## src/rtl/result_dispatcher.sv

```systemverilog
// result_dispatcher
//  Return path of the two-slave accelerator: pops one word at a time from the
//  result FIFO and hands it to port 0 or port 1 based on the stored source tag,
//  using a valid/ready handshake. A one-cycle dispatch_cmplt strobe follows the
//  accepted last-of-frame word. An abort flushes the word in flight.
// Optional feature macro: RD_WORD_CNT_EN (adds per-port saturating word counters).
// Ports:
//  clk, rst_n                 clock, async active-low reset
//  i_fifo_empty               result FIFO empty flag
//  o_fifo_rd_en               FIFO pop strobe (data returns one cycle later)
//  i_fifo_rdata/rsrc/rlast    FIFO word, source tag, last-of-frame
//  i_abort                    synchronous flush
//  o_mstrN_valid/data/last    port N word
//  i_mstrN_ready              port N accept
//  o_dispatch_cmplt           one-cycle frame-delivered pulse
//  o_busy                     FSM not in IDLE
//  o_mstrN_cnt                port N delivered words (RD_WORD_CNT_EN only)
module result_dispatcher #(
    parameter int unsigned DW = 32,
    parameter int unsigned CW = 16
) (
    input  logic          clk,
    input  logic          rst_n,
    input  logic          i_fifo_empty,
    output logic          o_fifo_rd_en,
    input  logic [DW-1:0] i_fifo_rdata,
    input  logic          i_fifo_rsrc,
    input  logic          i_fifo_rlast,
    input  logic          i_abort,
    output logic          o_mstr0_valid,
    output logic [DW-1:0] o_mstr0_data,
    output logic          o_mstr0_last,
    input  logic          i_mstr0_ready,
    output logic          o_mstr1_valid,
    output logic [DW-1:0] o_mstr1_data,
    output logic          o_mstr1_last,
    input  logic          i_mstr1_ready,
    output logic          o_dispatch_cmplt,
`ifdef RD_WORD_CNT_EN
    output logic [CW-1:0] o_mstr0_cnt,
    output logic [CW-1:0] o_mstr1_cnt,
`endif
    output logic          o_busy
);

    // Parameter sanity check at elaboration time
    if (DW < 1 || CW < 1) begin : g_param_check
        $error("result_dispatcher: DW and CW must be at least 1");
    end

    typedef enum logic [2:0] {
        IDLE    = 3'd0,
        FETCH   = 3'd1,
        CAPTURE = 3'd2,
        PRESENT = 3'd3,
        CMPLT   = 3'd4
    } state_t;

    typedef struct packed {
        logic [DW-1:0] data;
        logic          src;
        logic          last;
    } word_t;

    state_t r_state;
    state_t w_next_state;
    word_t  r_word;
    word_t  w_word_nxt;
    logic   w_hs;
    logic   w_pres0;
    logic   w_pres1;

    logic          r_rd_en;
    logic          r_m0_valid;
    logic [DW-1:0] r_m0_data;
    logic          r_m0_last;
    logic          r_m1_valid;
    logic [DW-1:0] r_m1_data;
    logic          r_m1_last;
    logic          r_cmplt;
    logic          r_busy;

    // Next-state, word capture and handshake decode; abort overrides everything
    always_comb begin
        w_next_state = r_state;
        w_word_nxt   = r_word;
        w_hs         = 1'b0;
        case (r_state)
            IDLE: begin
                if (!i_fifo_empty) w_next_state = FETCH;
            end
            FETCH: begin
                w_next_state = CAPTURE;
            end
            CAPTURE: begin
                w_word_nxt   = '{data: i_fifo_rdata, src: i_fifo_rsrc, last: i_fifo_rlast};
                w_next_state = PRESENT;
            end
            PRESENT: begin
                // Only the addressed port's ready matters
                w_hs = r_word.src ? i_mstr1_ready : i_mstr0_ready;
                if (w_hs) begin
                    if (r_word.last)        w_next_state = CMPLT;
                    else if (!i_fifo_empty) w_next_state = FETCH;
                    else                    w_next_state = IDLE;
                end
            end
            CMPLT: begin
                w_next_state = IDLE;
            end
            default: begin
                w_next_state = IDLE;
            end
        endcase
        if (i_abort) begin
            w_next_state = IDLE;
            w_word_nxt   = r_word;
            w_hs         = 1'b0;
        end
        w_pres0 = (w_next_state == PRESENT) && !w_word_nxt.src;
        w_pres1 = (w_next_state == PRESENT) &&  w_word_nxt.src;
    end

    // State, captured word and registered outputs (decoded from next state)
    always_ff @(posedge clk or negedge rst_n) begin
        if (!rst_n) begin
            r_state    <= IDLE;
            r_word     <= '0;
            r_rd_en    <= 1'b0;
            r_m0_valid <= 1'b0;
            r_m0_data  <= '0;
            r_m0_last  <= 1'b0;
            r_m1_valid <= 1'b0;
            r_m1_data  <= '0;
            r_m1_last  <= 1'b0;
            r_cmplt    <= 1'b0;
            r_busy     <= 1'b0;
        end else begin
            r_state    <= w_next_state;
            r_word     <= w_word_nxt;
            r_rd_en    <= (w_next_state == FETCH);
            r_m0_valid <= w_pres0;
            r_m0_data  <= w_pres0 ? w_word_nxt.data : '0;
            r_m0_last  <= w_pres0 && w_word_nxt.last;
            r_m1_valid <= w_pres1;
            r_m1_data  <= w_pres1 ? w_word_nxt.data : '0;
            r_m1_last  <= w_pres1 && w_word_nxt.last;
            r_cmplt    <= (w_next_state == CMPLT);
            r_busy     <= (w_next_state != IDLE);
        end
    end

`ifdef RD_WORD_CNT_EN
    logic [CW-1:0] r_cnt0;
    logic [CW-1:0] r_cnt1;

    // Saturating per-port delivered-word counters; only rst_n clears them
    always_ff @(posedge clk or negedge rst_n) begin
        if (!rst_n) begin
            r_cnt0 <= '0;
            r_cnt1 <= '0;
        end else begin
            if (w_hs && !r_word.src && (r_cnt0 != {CW{1'b1}})) r_cnt0 <= r_cnt0 + CW'(1);
            if (w_hs &&  r_word.src && (r_cnt1 != {CW{1'b1}})) r_cnt1 <= r_cnt1 + CW'(1);
        end
    end

    assign o_mstr0_cnt = r_cnt0;
    assign o_mstr1_cnt = r_cnt1;
`endif

    assign o_fifo_rd_en     = r_rd_en;
    assign o_mstr0_valid    = r_m0_valid;
    assign o_mstr0_data     = r_m0_data;
    assign o_mstr0_last     = r_m0_last;
    assign o_mstr1_valid    = r_m1_valid;
    assign o_mstr1_data     = r_m1_data;
    assign o_mstr1_last     = r_m1_last;
    assign o_dispatch_cmplt = r_cmplt;
    assign o_busy           = r_busy;

endmodule

```

## config.mk

```make
export PLATFORM = asap7
export DESIGN_NAME = result_dispatcher
export DESIGN_NICKNAME = d
export VERILOG_FILES = /design/src/rtl/result_dispatcher.sv
export SDC_FILE = /design/constraint.sdc
export NUM_CORES = 1
export LEC_CHECK = 0
export BUFFER_PORTS_ARGS = -buffer_cell BUFx2_ASAP7_75t_R
export CAP_MARGIN = 0
export CORE_ASPECT_RATIO = 0.8
export CORE_MARGIN = 1
export CORE_UTILIZATION = 54
export CORNER = TC
export CTS_CLUSTER_DIAMETER = 25
export DETAILED_ROUTE_END_ITERATION = 8
export GPL_TIMING_DRIVEN = 0
export PLACE_DENSITY = 0.81
export SETUP_SLACK_MARGIN = 50.0
export SLEW_MARGIN = 30
export SYNTH_ARGS = -nofsm -noshare
export SYNTH_HDL_FRONTEND = slang
export SYNTH_SLANG_ARGS = --single-unit
```

## constraint.sdc

```tcl
# times in ps, capacitances in fF
create_clock -name clk -period 280 [get_ports clk]
set_input_delay 42 -clock clk [delete_from_list [all_inputs] [get_ports clk]]
set_output_delay 42 -clock clk [all_outputs]
set_load 2 [all_outputs]
```

==> reports/metrics.yaml <==
ios: 111
place_ws_ps: -5.36
status: "finished, violations left"
intPower_mw: 0.774
ff_latch_area_um2: 40.6
timing.rr.start: "r_state[1]"
die_h_um: 11.6
cts_tree: "done"
leakage_nw: 87.8
power.total_mw: 1.15
grt_start_max_net_pins: 43
clk_latency_ps: 66
r2r_slack_ps: -9
min_path_cells: 2
crit_arrival_ps: 337
swShare_pct: 32.9
yosysUniqueCellTypes: 22
p_seq_share_pct: 43.9
hold_violations: 0
skew_ps: 5.11
netlist_instances: 356
maxSlewViolCount: 0
ys_seq_elements: 107
dp.cells: 644
setup_tns_ps: -159
min_from: "i_fifo_rdata[6]"
min_period_ps: 289
finalCritPeriodShare_pct: 103
drive_above_1_share_pct: 53.4
vias: 4092
crit_fanout: 6
pwr-share-clk_pct: 20.1
core_um2: 112
pwr-share-comb_pct: 36.0
wirelength_mm: 1.25
final_core_utilization_pct: 82.1
vdd_drop_max_mv: 4.18
crit_required_ps: 329
grt_pass1_wl_mm: 1.83
wl_m2_um: 392
maxCapViolCount: 0
dpl_cell_area_um2: 77.5
cts_sinks: 107
end_kind: "register"
initialDrtViolationCount: 69
ys_seq_area_share_pct: 65.7
tightestPinTransition_ps: 102
crit_path_start_kind: "register"
start_util_pct: 55.0
relSlewSlack_pct: 68.3
clk_pin_slew_ps: 28
drtPass1Iterations: 3
grt_pass1_vias: 3782
fillCellCount: 445
cts_buffer_depth: 2
reg2reg_depth: 8
worst_hold_path.endpoint: "r_word[8]"
antenna_left: 0
place_hpwl_um: 809
grt_setup_unrepaired: "true"
dieArea_um2: 161
route.m4.wl_um: 135
async_reset_ff_share_pct: 100
fmax_mhz: 3470
worst_slack_ps: -8.54
timing.rr.end: "o_mstr1_data[16]"
multiInputGateArea_um2: 19.3
fin_hold_ws_ps: 3.75
setup_viol: 56
power.density_nw_per_um2: 12500
cts_buffers: 9
grt_overflow_total: 0
failed_checks: "negative setup slack"
finalNonFillerCells: 724
area_growth_pct: 49.4
yosys_warnings: 1
switchingPower_mw: 0.379
io_buffer_count: 110
wl_per_cell_um: 1.72
n_antenna_cell: 0
rows: 35
grt.total_usage_pct: 8.97
ys.flop_type: "DFFASRHQNx1"
htreeDepth: 3
globalplace.congestion: 0.573
path_class: "reg -> reg"
drc: 0
syn-cell-area_um2: 61.7
final_area_um2: 92.2
syn_area_per_cell_um2: 0.173
dieWidth_um: 14.0
hold_path_class: "in -> reg"
clockRootBuffer: "BUFx4"
route.m3.wl_um: 643
num-nets-final: 690
routed_via_density: 5.65
==> registers in the layout, indices dropped and copies added, names as in the netlist <==
name              count
o_mstr0_valid         1
o_mstr1_last          1
r_state               2
o_busy                1
o_mstr1_valid         1
o_mstr1_data         32
o_dispatch_cmplt      1
o_fifo_rd_en          1
r_word               34
o_mstr0_last          1
o_mstr0_data         32
==> how the worst max path moves through the flow <==
stage	startpoint	to	slack (ps)	cells after the start
CTS	o_dispatch_cmplt	o_mstr1_data[18]	-1	8
floorplan	r_state[0]	o_mstr1_data[0]	13	8
finish	r_state[1]	o_mstr1_data[16]	-9	8
detailed placement	r_state[0]	o_mstr1_data[4]	-5	8
global route	o_dispatch_cmplt	o_mstr1_data[16]	-15	9
global placement	r_state[0]	o_mstr0_last	-2	7
==> cells by family (layout without fill, tap and decap cells) <==
family                 after synthesis  after routing  synth area share [%]
AO/OA/AOI/OAI                       41             41                  6.88
flip-flops                         107            107                  65.7
AND/OR/NAND/NOR                    112            112                  18.8
buffers and inverters               95            287                  8.51
other                                1            107                0.0709
==> placed cells by master (no fill, tap or decap), types with 2 or more instances in the layout <==
| master | count |
|---|---|
| TIEHIx1 | 107 |
| INVx2 | 3 |
| BUFx4f | 4 |
| OA21x2 | 35 |
| AND2x2 | 9 |
| BUFx3 | 9 |
| DFFASRHQNx1 | 107 |
| BUFx6f | 16 |
| INVx1 | 76 |
| BUFx2 | 141 |
| BUFx16f | 2 |
| OR2x2 | 3 |
| AND2x4 | 60 |
| NAND2x2 | 26 |
| NAND2x1 | 9 |
| OA211x2 | 4 |
| BUFx4 | 10 |
| BUFx12f | 23 |
==> cell type report <==
cell class              count  share of cell area [%]
plain buffers              16                    3.92
clock buffers              14                    1.65
clock inverters             1                  0.0949
inverters                  79                    3.80
multi-input cells         153                    21.0
flip-flops and latches    107                    44.0
well taps                  70                    2.21
tie cells                 107                    5.08
repair buffers            177                    18.2
==> synth_stat cells, types with 2 or more instances <==
master,instances,area share [%]
NAND2x1,35,5.0
AND2x2,40,5.7
BUFx3,5,0.71
INVx2,2,0.19
OA211x2,4,0.76
INVx1,77,5.5
BUFx6f,4,0.95
AND2x4,29,6.9
OA21x2,35,5.8
DFFASRHQNx1,107,66
BUFx2,5,0.59
OR2x2,3,0.43
==> metal layers <==
layer | global-route usage [%] | vias to the layer above | share of wire (%)
M6 | 0 | 0 | 0
M1 | - | 1508 | -
M2 | 18.8 | 2215 | 31
M4 | 3.08 | 82 | 11
M3 | 18.7 | 287 | 52
M5 | 3.63 | 0 | 6.0
M7 | 0 | - | 0
==> what timing repair did <==
action                     CTS  global route
hold endpoints to repair    51            18
gates resized for setup     95            54
setup buffers               15             8
hold buffers                11            18
setup endpoints to repair  101           104
pin swaps                    9            14
cloned                       9             4
==> power by group through the flow <==
| stage | Combinational, mW | Clock [mW] | Sequential [mW] |
|---|---|---|---|
| after floorplan | 0.244 | 0 | 0.495 |
| after global placement | 0.299 | 0 | 0.499 |
| after detailed placement | 0.309 | 0 | 0.500 |
| after CTS | 0.375 | 0.234 | 0.496 |
| after global routing | 0.433 | 0.246 | 0.509 |
| final | 0.416 | 0.232 | 0.506 |
==> worst max-delay path, stage by stage (launching register included) <==
cell	delay, ps
DFFASRHQNx1	76
OR4x1	50
BUFx6f	24
BUFx12f	21
BUFx12f	21
BUFx6f	18
NAND2x1	11
OA21x2	27
AND2x2	21
No activity file was read; power rests on OpenSTA's default activity.
